### config.mk
export PLATFORM = asap7
export DESIGN_NAME = univ_mod_counter
export DESIGN_NICKNAME = d
export VERILOG_FILES = /design/src/rtl/univ_cnt_pkg.sv /design/src/rtl/mod_step_unit.sv /design/src/rtl/univ_mod_counter.sv
export SDC_FILE = /design/constraint.sdc
export NUM_CORES = 1
export LEC_CHECK = 0
export BUFFER_PORTS_ARGS = -buffer_cell BUFx4_ASAP7_75t_R
export CELL_PAD_IN_SITES_DETAIL_PLACEMENT = 0
export CELL_PAD_IN_SITES_GLOBAL_PLACEMENT = 2
export CORE_ASPECT_RATIO = 1.4
export CORE_MARGIN = 1
export CORE_UTILIZATION = 42
export CORNER = WC
export DETAILED_ROUTE_END_ITERATION = 16
export GPL_ROUTABILITY_DRIVEN = 0
export PLACE_DENSITY = 0.87
export SLEW_MARGIN = 0
export SYNTH_ARGS = -nofsm -noshare
export SYNTH_HDL_FRONTEND = slang
export SYNTH_SLANG_ARGS = --single-unit
export TNS_END_PERCENT = 20
### constraint.sdc
# times in ps, capacitances in fF
create_clock -name clk -period 2680 [get_ports clk]
set_input_delay 134 -clock clk [delete_from_list [all_inputs] [get_ports clk]]
set_output_delay 134 -clock clk [all_outputs]
set_load 2 [all_outputs]
### src/rtl/univ_cnt_pkg.sv
// Shared types for the programmable-modulus universal counter.
package univ_cnt_pkg;

    // Counting behaviour when a step crosses a bound; encoding 3 acts as MODE_SAT.
    typedef enum logic [1:0] {
        MODE_WRAP    = 2'd0,
        MODE_SAT     = 2'd1,
        MODE_ONESHOT = 2'd2
    } mode_e;

    // Run-state of the counter; DONE is only reachable in MODE_ONESHOT.
    typedef enum logic [1:0] {
        ST_IDLE = 2'd0,
        ST_RUN  = 2'd1,
        ST_DONE = 2'd2
    } state_e;

endpackage

### src/rtl/mod_step_unit.sv
// Combinational next-count calculation for the modulus counter.
// All arithmetic is done one bit wider than the count so sums and
// borrows never alias back into the 0..lim range.
module mod_step_unit
    import univ_cnt_pkg::*;
#(
    parameter int unsigned N      = 8,
    parameter int unsigned STEP_W = 4
) (
    input  logic [N-1:0]      q,
    input  logic [STEP_W-1:0] step,
    input  logic [N-1:0]      lim,
    input  logic              up,
    input  logic [1:0]        mode,
    output logic [N-1:0]      nxt,
    output logic              wrap,
    output logic              hit_bound
);

    logic [N:0] q_x;
    logic [N:0] lim_x;
    logic [N:0] step_x;
    logic [N:0] sum;
    logic [N:0] diff;
    logic [N:0] wrap_up;
    logic [N:0] wrap_dn;

    assign q_x     = {1'b0, q};
    assign lim_x   = {1'b0, lim};
    assign step_x  = {{(N+1-STEP_W){1'b0}}, step};
    assign sum     = q_x + step_x;
    assign diff    = q_x - step_x;
    assign wrap_up = sum - (lim_x + (N+1)'(1));
    // A step larger than the whole range underflows here; the clamp below catches it.
    assign wrap_dn = q_x + lim_x + (N+1)'(1) - step_x;

    // Select the next count and flag a wrap according to direction and mode.
    always_comb begin
        nxt  = q;
        wrap = 1'b0;
        if (step_x == '0) begin
            nxt = q;
        end else if (up) begin
            if (sum <= lim_x) begin
                nxt = sum[N-1:0];
            end else if (mode == MODE_WRAP) begin
                nxt  = (wrap_up > lim_x) ? lim : wrap_up[N-1:0];
                wrap = 1'b1;
            end else begin
                nxt = lim;
            end
        end else begin
            if (q_x >= step_x) begin
                nxt = diff[N-1:0];
            end else if (mode == MODE_WRAP) begin
                nxt  = (wrap_dn > lim_x) ? lim : wrap_dn[N-1:0];
                wrap = 1'b1;
            end else begin
                nxt = '0;
            end
        end
    end

    assign hit_bound = up ? (nxt == lim) : (nxt == '0);

endmodule

### src/rtl/univ_mod_counter.sv
// Programmable-modulus up/down counter with runtime limit, variable step,
// WRAP / SAT / ONESHOT modes and a registered one-cycle wrap pulse.
module univ_mod_counter
    import univ_cnt_pkg::*;
#(
    parameter int unsigned    N             = 8,
    parameter int unsigned    STEP_W        = 4,
    parameter logic [N-1:0]   DEFAULT_LIMIT = '1
) (
    input  logic              clk,
    input  logic              rst,
    input  logic              syn_clr,
    input  logic              load,
    input  logic              en,
    input  logic              up,
    input  logic [1:0]        mode,
    input  logic [STEP_W-1:0] step,
    input  logic [N-1:0]      d,
    input  logic [N-1:0]      limit,
    input  logic              limit_we,
    output logic [N-1:0]      q,
    output logic              max_tick,
    output logic              min_tick,
    output logic              wrap_pulse,
    output logic              busy,
    output logic              done
);

    logic [N-1:0] lim_reg;
    state_e       state;
    logic [N-1:0] nxt;
    logic         wrap;
    logic         hit_bound;

    mod_step_unit #(
        .N      (N),
        .STEP_W (STEP_W)
    ) u_step (
        .q         (q),
        .step      (step),
        .lim       (lim_reg),
        .up        (up),
        .mode      (mode),
        .nxt       (nxt),
        .wrap      (wrap),
        .hit_bound (hit_bound)
    );

    // Count, limit, FSM and wrap-pulse registers with clr > load > clamp > en priority.
    always_ff @(posedge clk) begin
        if (rst) begin
            q          <= '0;
            lim_reg    <= DEFAULT_LIMIT;
            state      <= ST_IDLE;
            wrap_pulse <= 1'b0;
        end else begin
            wrap_pulse <= 1'b0;
            if (limit_we) begin
                lim_reg <= limit;
            end
            if (syn_clr) begin
                q     <= '0;
                state <= ST_IDLE;
            end else if (load) begin
                q     <= (d > lim_reg) ? lim_reg : d;
                state <= ST_IDLE;
            end else if (q > lim_reg) begin
                q <= lim_reg;
            end else if (en && (state != ST_DONE)) begin
                q          <= nxt;
                wrap_pulse <= wrap;
                state      <= ((mode == MODE_ONESHOT) && hit_bound) ? ST_DONE : ST_RUN;
            end
        end
    end

    assign max_tick = (q == lim_reg);
    assign min_tick = (q == '0);
    assign busy     = (state == ST_RUN);
    assign done     = (state == ST_DONE);

endmodule

Yosys cells after proc, flatten, opt, wreduce, memory -nomap -nowiden --
Index checks and enable logic that the tools add are counted. W data, S select, Z words.
Cells by class: add/sub/neg operators 7, magnitude comparators 6, equal/unequal tests 6, multiplexer cells 18, bitwise logic cells 2, reductions and logical operators 11
Operators by type and width (number):
- $mux W8 | 12
- $gt A9 B8 Y1 | 2
- $eq A8 B8 Y1 | 2
- $gt A8 B8 Y1 | 2
- $logic_not A8 Y1 | 2
- $add A8 B1 Y9 const B | 1
- $add A8 B4 Y9 | 1
- $add A8 B8 Y9 | 1
- $add A9 B1 Y9 const B | 1
- $le A9 B8 Y1 | 1
- $logic_not A9 Y1 | 1
- $sub A9 B4 Y9 | 1
- $sub A9 B9 Y9 | 1
- $ge A8 B4 Y1 | 1
- $sub A8 B4 Y8 | 1
- $reduce_or A6 Y1 | 1
- $mux W1 | 5
- $eq A2 B2 Y1 const B | 2
- $reduce_bool A3 Y1 | 1
- $reduce_or A3 Y1 | 1
- $eq A2 B1 Y1 const B | 1
- $logic_and A1 B1 Y1 | 2
- $logic_not A2 Y1 | 1
- $mux W2 | 1
- other kinds (4) | 5
Word-level totals: register bits after elaboration 19, input port bits 29, output and inout port bits 13, logic and storage cells 54

Longest topological paths before layout --
Gate-level depths: netlist (run 1).
depth in word-level cells 13, mapped depth 23, depth with buffers taken out 21

By module --
A second synthesis (run 1) with hierarchy kept.
Second synthesis, totals: cell total of the unflattened synthesis 624, area total of the unflattened synthesis 72.842 um2
By module, submodules not included:
- mod_step_unit | instances 1, cells an instance 379, area an instance 44.659 um2, seq. area each 0.000 um2
- univ_mod_counter | instances 1, cells an instance 245, area an instance 28.183 um2, seq. area each 5.540 um2

Least setup slack after synthesis (run 1) --
No wires, ideal clock.
path kind reg-to-reg, start point register q[0], end point register state[0], setup time 7.9 ps, data arrival time 1356.5 ps, required time 2672.1 ps, setup slack 1315.6 ps, cell stages (with the launch flop) 23, buffers on the path 2, clock period less this slack 1364.4 ps, cell sequence DFFHQNx1 BUFx2 INVx1 AND2x2 INVx1 FAx1 FAx1 INVx1 FAx1 NOR2x1 OA21x2 OA21x2 AO221x1 AO21x1 AO33x2 OA21x2 OA211x2 AO32x1 OA21x2 OR5x1 OR5x1 OA211x2 BUFx6f
Between the ends: word-level cells in the longest chain between the ends 13, elaborated cells between the ends (all ways) 26, classes of those cells add/sub (6); order compare (5); eq/ne (1); mux (10); bitwise (1); reduce/logical (3)
RTL lines:
- from (decl) | RTL line univ_mod_counter.sv:21 | output logic [N-1:0] q,
- from (signal assigned) | RTL line univ_mod_counter.sv:65 | q <= (d > lim_reg) ? lim_reg : d;
- from (signal assigned) | RTL line univ_mod_counter.sv:68 | q <= lim_reg;
- from (signal assigned) | RTL line univ_mod_counter.sv:70 | q <= nxt;
- $add A8 B8 Y9 | RTL line mod_step_unit.sv:35 | assign wrap_dn = q_x + lim_x + (N+1)'(1) - step_x;
- $add A9 B1 Y9 | RTL line mod_step_unit.sv:35
- $sub A9 B4 Y9 | RTL line mod_step_unit.sv:35
- $gt A9 B8 Y1 | RTL line mod_step_unit.sv:56 | nxt = (wrap_dn > lim_x) ? lim : wrap_dn[N-1:0];
- $mux W8 | RTL line mod_step_unit.sv:56
- $mux W8 | RTL line mod_step_unit.sv:55 | end else if (mode == MODE_WRAP) begin
- $mux W8 | RTL line mod_step_unit.sv:53 | if (q_x >= step_x) begin
- $mux W8 | RTL line mod_step_unit.sv:43 | end else if (up) begin
- $mux W8 | RTL line mod_step_unit.sv:41 | if (step_x == '0) begin
- $eq A8 B8 Y1 / $logic_not A8 Y1 (equally long branches) | RTL line mod_step_unit.sv:64 | assign hit_bound = up ? (nxt == lim) : (nxt == '0);
- $mux W1 | RTL line mod_step_unit.sv:64
- $logic_and A1 B1 Y1 | RTL line univ_mod_counter.sv:72 | state <= ((mode == MODE_ONESHOT) && hit_bound) ? ST_DONE : ST_RUN;
- $mux W2 | RTL line univ_mod_counter.sv:72
- to (signal assigned) | RTL line univ_mod_counter.sv:72
- to (decl) | RTL line univ_mod_counter.sv:30 | state_e state;
Several ways; a longest one is shown, not always the timed one. A chain may end at the register's enable or synchronous reset.

Worst setup path after layout (run 1) --
Same ends and word-level chain as after synthesis.

==> results.md, run 1 <==
- Period utilization: 0.5364
- Initial core utilization: 0.4268
- Synth async-reset ratio: 0
- Bufs on Longest Clock Path: 2
- CORE AREA: roughly 150 um2
- Most used cell, CP: OA21x2
- Netlist cell types: 45
- Site Rows: 53
- Area leader, netlist: DFFHQNx1
- Routed M2 length: about 620 um
- CP peak stage delay: approximately 160 ps
- Worst endpoint required time: 2753 ps
- Synth Net Count: 595
- Clock skew: between 5 and 6 ps
- Worst rel slew slack: 0.3060
- HPWL Detailed: 1411 um
- CP Class: register to register
- CP Buf/Inv Count: 3
- Slowest-stage cell, CP: FAx1
- # hold bufs at CTS: 0
- Die X: about 12 um
- M3 WL post-DR: between 900 and 1000 um
- Post-synthesis xor/xnor area fraction: 0.08958
- Gr ovfl total: 0
- Synthesis-to-layout area growth: 9.282%
- Largest family of logic cells by synthesized area: compound AO/OA/AOI/OAI gates
- GRT Resource Usage Total: 0.1040
- Max-Cap Viols: 0
- Outcome: complete, no violations
- WL final: 1763 um
- Crit path cell chain: INVx1 -> AND2x2 -> INVx1 -> FAx1 -> FAx1 -> INVx1 -> FAx1 -> NOR2x1 -> OA21x2 -> OA21x2 -> AO221x1 -> AO21x1 -> AO33x2 -> OA21x2 -> OA211x2 -> AO32x1 -> OA21x2 -> OR5x1 -> OR5x1 -> OA211x2
- Post-CTS Resized: 0
- Sw power: between 15 and 20 uW
- Detail Route Antenna Nets: 0
- Final Hold Fails: 0
- Yosys Warn Count: 1
- CTS tree: done
- Cell area after synthesis: around 63 um2
- RSZ-0062 raised after global routing: false
- Setup TNS Final: 0 ps
- Pwr dens: 628.1 nW/um2
- Clock Power Share: 0.121
- DR vias: roughly 5400
- Compound-Gate Fraction of Synth Area: 0.3896
- Diode count: 0
- DP Area: 68.32 um2
- Worst EP arrival: 1510 ps
- Mean Syn Cell Area: between 0.1 and 0.15 um2
- Post-synthesis simple-gate area fraction: 0.2873
- Startpoint type of the worst setup path: register
- Max IR drop VDD: roughly 0.24 mV
- TritonCTS Buffers: 3
- Chip height: about 16 um
- Final setup fails: 0
- Worst path top cell family by delay: compound AO/OA/AOI/OAI gates
- Dominant cells by area after synthesis: DFFHQNx1 (8.8%), AO21x1 (7.4%), NAND2x1 (7.4%)
- I/O Buffers: 41
- DR iter-0 viols: roughly 180
- CTS sink count: 19
- Worst Path Max Fanout: 8
- H-tree depth: 1
- Seq pwr share: 0.182
- Top_reg_cell synth: DFFHQNx1
- Int Pwr: approximately 24 uW
- Switching share of power: 0.4297
- Clock latency at the later pin of the worst-skew pair: 77 ps
- Area share of the largest cell type after synthesis: 0.08796
- Static leakage: slightly below 0.8 uW
- Num ports: between 40 and 50
- Proportion of layout cells with a drive suffix above 1: 0.3902
- Slew @ Worst Pin: 222.1 ps
- Seq/Total Area, Yosys: 0.08796
- Logic gate share of total power: 0.697
- Finished Cell Area: between 60 and 70 um2
- WL/cell: approximately 2.6 um
- Mapped Cells: ~550
- Clock slew at reported path FFs: between 30 and 40 ps
- Tmin final: 1437 ps
- Register bit total from synthesis: 19
- First-pass GRT wire length: around 2600 um
- Vias in the first global route: ~5000
- Crit end category: register
- Via density: ~7.9
- Pre-Repair DR Iteration Count: 4
- Post-CTS Setup Inserts: 0
- Slew Limit Fails: 0
- Synthesized-area fraction occupied by adder cells: 0.06713
- Hold Path Class: input pin to register
- Die footprint: 203.6 um2
- Final net count: about 600
- Root buf cell: BUFx4
- Max Clk Rate: 695.7 MHz
- Pin count of the biggest net entering global routing: 18
- DRC violations left: 0
- WL M4: around 140 um
-- Yosys cell counts, types with 3 or more instances --
| master | number |
|---|---|
| AND2x2 | 26 |
| AND3x1 | 21 |
| AND4x1 | 5 |
| AND5x1 | 4 |
| AO21x1 | 53 |
| AO221x1 | 10 |
| AO22x1 | 11 |
| AO31x2 | 5 |
| AOI211x1 | 14 |
| AOI21x1 | 11 |
| AOI221x1 | 4 |
| AOI22x1 | 5 |
| BUFx2 | 28 |
| BUFx3 | 3 |
| DFFHQNx1 | 19 |
| FAx1 | 13 |
| INVx1 | 51 |
| MAJx2 | 12 |
| NAND2x1 | 53 |
| NAND3x1 | 6 |
| NOR2x1 | 20 |
| NOR3x1 | 3 |
| OA211x2 | 21 |
| OA21x2 | 30 |
| OA22x2 | 6 |
| OA31x2 | 6 |
| OAI21x1 | 6 |
| OAI22x1 | 5 |
| OR2x2 | 20 |
| OR3x1 | 16 |
| OR4x1 | 12 |
| OR5x1 | 5 |
| XNOR2x2 | 22 |
| XOR2x2 | 11 |
-- power groups by stage --
| stage | Clock, uW | Sequential [uW] | Combinational (uW) |
|---|---|---|---|
| after detailed placement | 0 | 8.11 | 29.9 |
| after global placement | 0 | 8.10 | 29.7 |
| after floorplan | 0 | 7.67 | 25.8 |
| final | 5.22 | 7.87 | 30.2 |
| after global routing | 5.45 | 7.88 | 31.3 |
| after CTS | 5.25 | 7.85 | 29.9 |
-- logic make-up after synthesis --
logic type	after synthesis
AO/OA/AOI/OAI	195
AND/OR/NAND/NOR	193
buffers and inverters	86
XOR/XNOR	35
adder cells (fa/ha/maj)	25
flip-flops	19
-- layer usage --
layer  vias to the layer above  GRT usage  part of all wire
M2                        3006     0.2206              0.35
M3                         332     0.2435              0.54
M4                          31    0.01404             0.081
M7                           -          0                 0
M1                        2022          -                 -
M5                           0    0.01745             0.022
M6                           0          0                 0
-- placed cells by master, fill, tap and decap left out, drive strengths merged, types with 2 or more instances in the layout --
master   n
AOI22    5
FA      13
AND2    26
MAJ     12
AOI21   11
AOI211  14
DFFHQN  19
AO221   10
NAND3    6
AND5     4
OA22     6
AO22    11
OR4     13
NOR3     3
AND4     5
AO31     5
OA221    2
OR3     17
OA31     6
OR5      5
OR2     20
AOI221   4
OA21    30
AND3    21
INV     53
OAI21    6
NOR2    20
OA211   21
OAI22    5
OA33     2
NAND2   53
XNOR2   24
XOR2    11
BUF     54
AO21    53
-- cell type report --
cell class                 instances  area [um2]
fill                             790       78.76
clock buffer                       4      0.5103
tap                              106       3.091
timing repair buffer              50       4.841
multi-input combinational        448       52.50
sequential                        19       5.540
inverter                          53       2.347
-- path summary, 6_finish.rpt --
path | startpoint | end | slack, ps | cells after the start
setup / recovery | q[0] | state[0] | 1243 | 20
setup reg to reg | q[0] | state[0] | 1243 | 20
hold / removal | rst | lim_reg[1] | 107 | 2
hold reg to reg | state[1] | state[1] | 131 | 3
-- through the flow --
| stage | power (uW) | worst slack [ps] | std cells | utilization | hold slack, ps |
|---|---|---|---|---|---|
| 2_1_floorplan | 33.43 | 1316 | 553 | - | 116.7 |
| 3_3_place_gp | 37.82 | 1271 | 676 | 0.4629 | 127.9 |
| 3_5_place_dp | 37.97 | 1251 | 676 | 0.4629 | 131.5 |
| 4_1_cts | 43.04 | 1249 | 680 | 0.4664 | 107.4 |
| 5_1_grt | 44.59 | 1199 | 680 | 0.4664 | 106.8 |
| 6_report | 43.24 | 1243 | 680 | 0.4664 | 107.4 |
Power figures use the tool's default switching activity.
==> run 2: changes to the inputs <==
CORE_UTILIZATION = 39   (was 42)
PLACE_DENSITY = 0.82   (was 0.87)
clock period = 1445 ps   (was 2680 ps; I/O delays follow)
==> results.md, run 2 (synthesized netlist as in run 1, its figures left out) <==
- Worst Path Max Fanout: 7 (-1)
- DRC violations left: 0 (unchanged)
- H-tree depth: 1 (unchanged)
- Period utilization: 0.8980 (+0.3617)
- Proportion of layout cells with a drive suffix above 1: 0.3934 (+0.003170)
- Outcome: complete, no violations
- TritonCTS Buffers: 3 (unchanged)
- Routed M2 length: 632 um (+1.6%)
- Worst endpoint required time: 1519 ps (-1234 ps)
- Die X: 12.74 um (+3.2%)
- Crit path cell chain: INVx1 -> AND2x2 -> INVx1 -> FAx1 -> FAx1 -> INVx1 -> FAx1 -> NOR2x1 -> OA21x2 -> OA21x2 -> AO221x1 -> AO21x1 -> AO33x2 -> OA21x2 -> OA211x2 -> AO32x1 -> OA21x2 -> OR5x1 -> OR5x1 -> OA211x2
- GRT Resource Usage Total: 0.09957 (-0.004411)
- Via density: 7.878 (-0.63%)
- CP peak stage delay: 116 ps (-49 ps)
- Pwr dens: 1126 nW/um2 (+79%)
- Post-CTS Setup Inserts: 0 (unchanged)
- Clock slew at reported path FFs: 37 ps (-3 ps)
- Layout Utilization: 0.4348 (-0.03156)
- DR iter-0 viols: 134 (-24%)
- Hold Path Class: input pin to register
- WHS Path Cells: 2 (unchanged)
- Detail Route Antenna Nets: 0 (unchanged)
- Chip height: 17.04 um (+3.3%)
- HPWL Detailed: 1442 um (+2.2%)
- Crit end category: register
- DR vias: 5412 (+0.39%)
- I/O Buffers: 41 (unchanged)
- Worst EP arrival: 1371 ps (-139 ps)
- CORE AREA: 158.8 um2 (+7.6%)
- Post-CTS Resized: 0 (unchanged)
- Slew Limit Fails: 0 (unchanged)
- Startpoint type of the worst setup path: register
- Final setup fails: 0 (unchanged)
- Setup TNS Final: 0 ps (unchanged)
- Clock latency at the later pin of the worst-skew pair: 76 ps (about the same)
- # hold bufs at CTS: 0 (unchanged)
- Tmin final: 1298 ps (-139.8 ps)
- RSZ-0062 raised after global routing: false
- Slew @ Worst Pin: 210.7 ps (-11.41 ps)
- Site Rows: 55 (+3.8%)
- Static leakage: 0.7757 uW (about the same)
- Max-Cap Viols: 0 (unchanged)
- WL/cell: 2.604 um (+0.44%)
- Clock skew: 3.562 ps (-1.902 ps)
- WL final: 1789 um (+1.5%)
- Die footprint: 217.0 um2 (+6.6%)
- Pin count of the biggest net entering global routing: 21 (+3)
- WL M4: 140 um (-1.4%)
- Num ports: 42 (unchanged)
- First-pass GRT wire length: 2727 um (+3.5%)
- Vias in the first global route: 5053 (+1.4%)
- Diode count: 0 (unchanged)
- Most used cell, CP: OA21x2
- Slowest-stage cell, CP: FAx1
- R2R Setup Slk: 147 ps (-1095 ps)
- Pre-Repair DR Iteration Count: 4 (unchanged)
- Gr ovfl total: 0 (unchanged)
- Worst rel slew slack: 0.3417 (+0.03566)
- Final Hold Fails: 0 (unchanged)
- Max IR drop VDD: 0.4353 mV (+82%)
- Max Clk Rate: 770.6 MHz (+11%)
- Most frequent cells in the layout: NAND2x1 (53), AO21x1 (53), INVx1 (51), BUFx4 (44), OA21x2 (30)
- Total Power: 77.73 uW (+80%)
- CTS tree: done
- Root buf cell: BUFx4
- Bufs on Longest Clock Path: 2 (unchanged)
- CTS sink count: 19 (unchanged)
- Worst r2r path cells: 20 (unchanged)
- Initial core utilization: 0.3967 (-0.03006)
- CP Class: register to register
- M3 WL post-DR: 959 um (unchanged)
- Synthesis-to-layout area growth: 9.606%
- Final net count: 620 (+0.49%)
run 2: cell types whose count changed in the layout (fill, tap and decap cells not counted), sizes merged:
cell / delta
BUF: +3
run 2: worst max-delay path, delay by kind of cell, from the launching register on:
kind                     cells  cell delay, ps
buffers and inverters        3             112
flip-flops                   1              85
AO/OA/AOI/OAI               10             539
AND/OR/NAND/NOR              4             229
adder cells (fa/ha/maj)      3             327
run 2: layer usage:
metal | vias up | track usage | share of wire
M1 | 2029 | - | -
M7 | - | 0 | 0
M6 | 0 | 0 | 0
M5 | 0 | 0.02103 | 0.032
M4 | 38 | 0.01606 | 0.078
M2 | 3016 | 0.2110 | 0.35
M3 | 329 | 0.2285 | 0.54
run 2: where the power goes:
group	total (uW)	switching, uW	internal [uW]
Combinational	55.8	28.8	26.3
Clock	7.77	4.30	3.47
Sequential	14.2	1.16	12.9
Total	77.7	34.3	42.7
run 2: through the flow:
step	std cells	cell area [um2]	setup WS [ps]	hold slack [ps]
2_1_floorplan	553	62.99	80.57	116.7
3_3_place_gp	683	68.66	152.1	99.35
3_5_place_dp	683	68.66	138.5	102.4
4_1_cts	687	69.04	154.7	47.81
5_1_grt	687	69.04	106.0	47.37
6_report	687	69.04	147.3	47.46
run 2: path summary, 6_finish.rpt:
| path | startpoint | end |
|---|---|---|
| max reg2reg | q[0] | state[0] |
| max | q[0] | state[0] |
| min reg2reg | lim_reg[5] | lim_reg[5] |
| min | rst | lim_reg[2] |
run 2: final cells by class:
type / count / area, um2
Clock buffer: 4 / 0.3791
Fill cell: 875 / 89.74
Inverter: 53 / 2.347
Multi-Input combinational cell: 448 / 52.50
Sequential cell: 19 / 5.540
Tap cell: 110 / 3.208
Timing Repair Buffer: 53 / 5.059
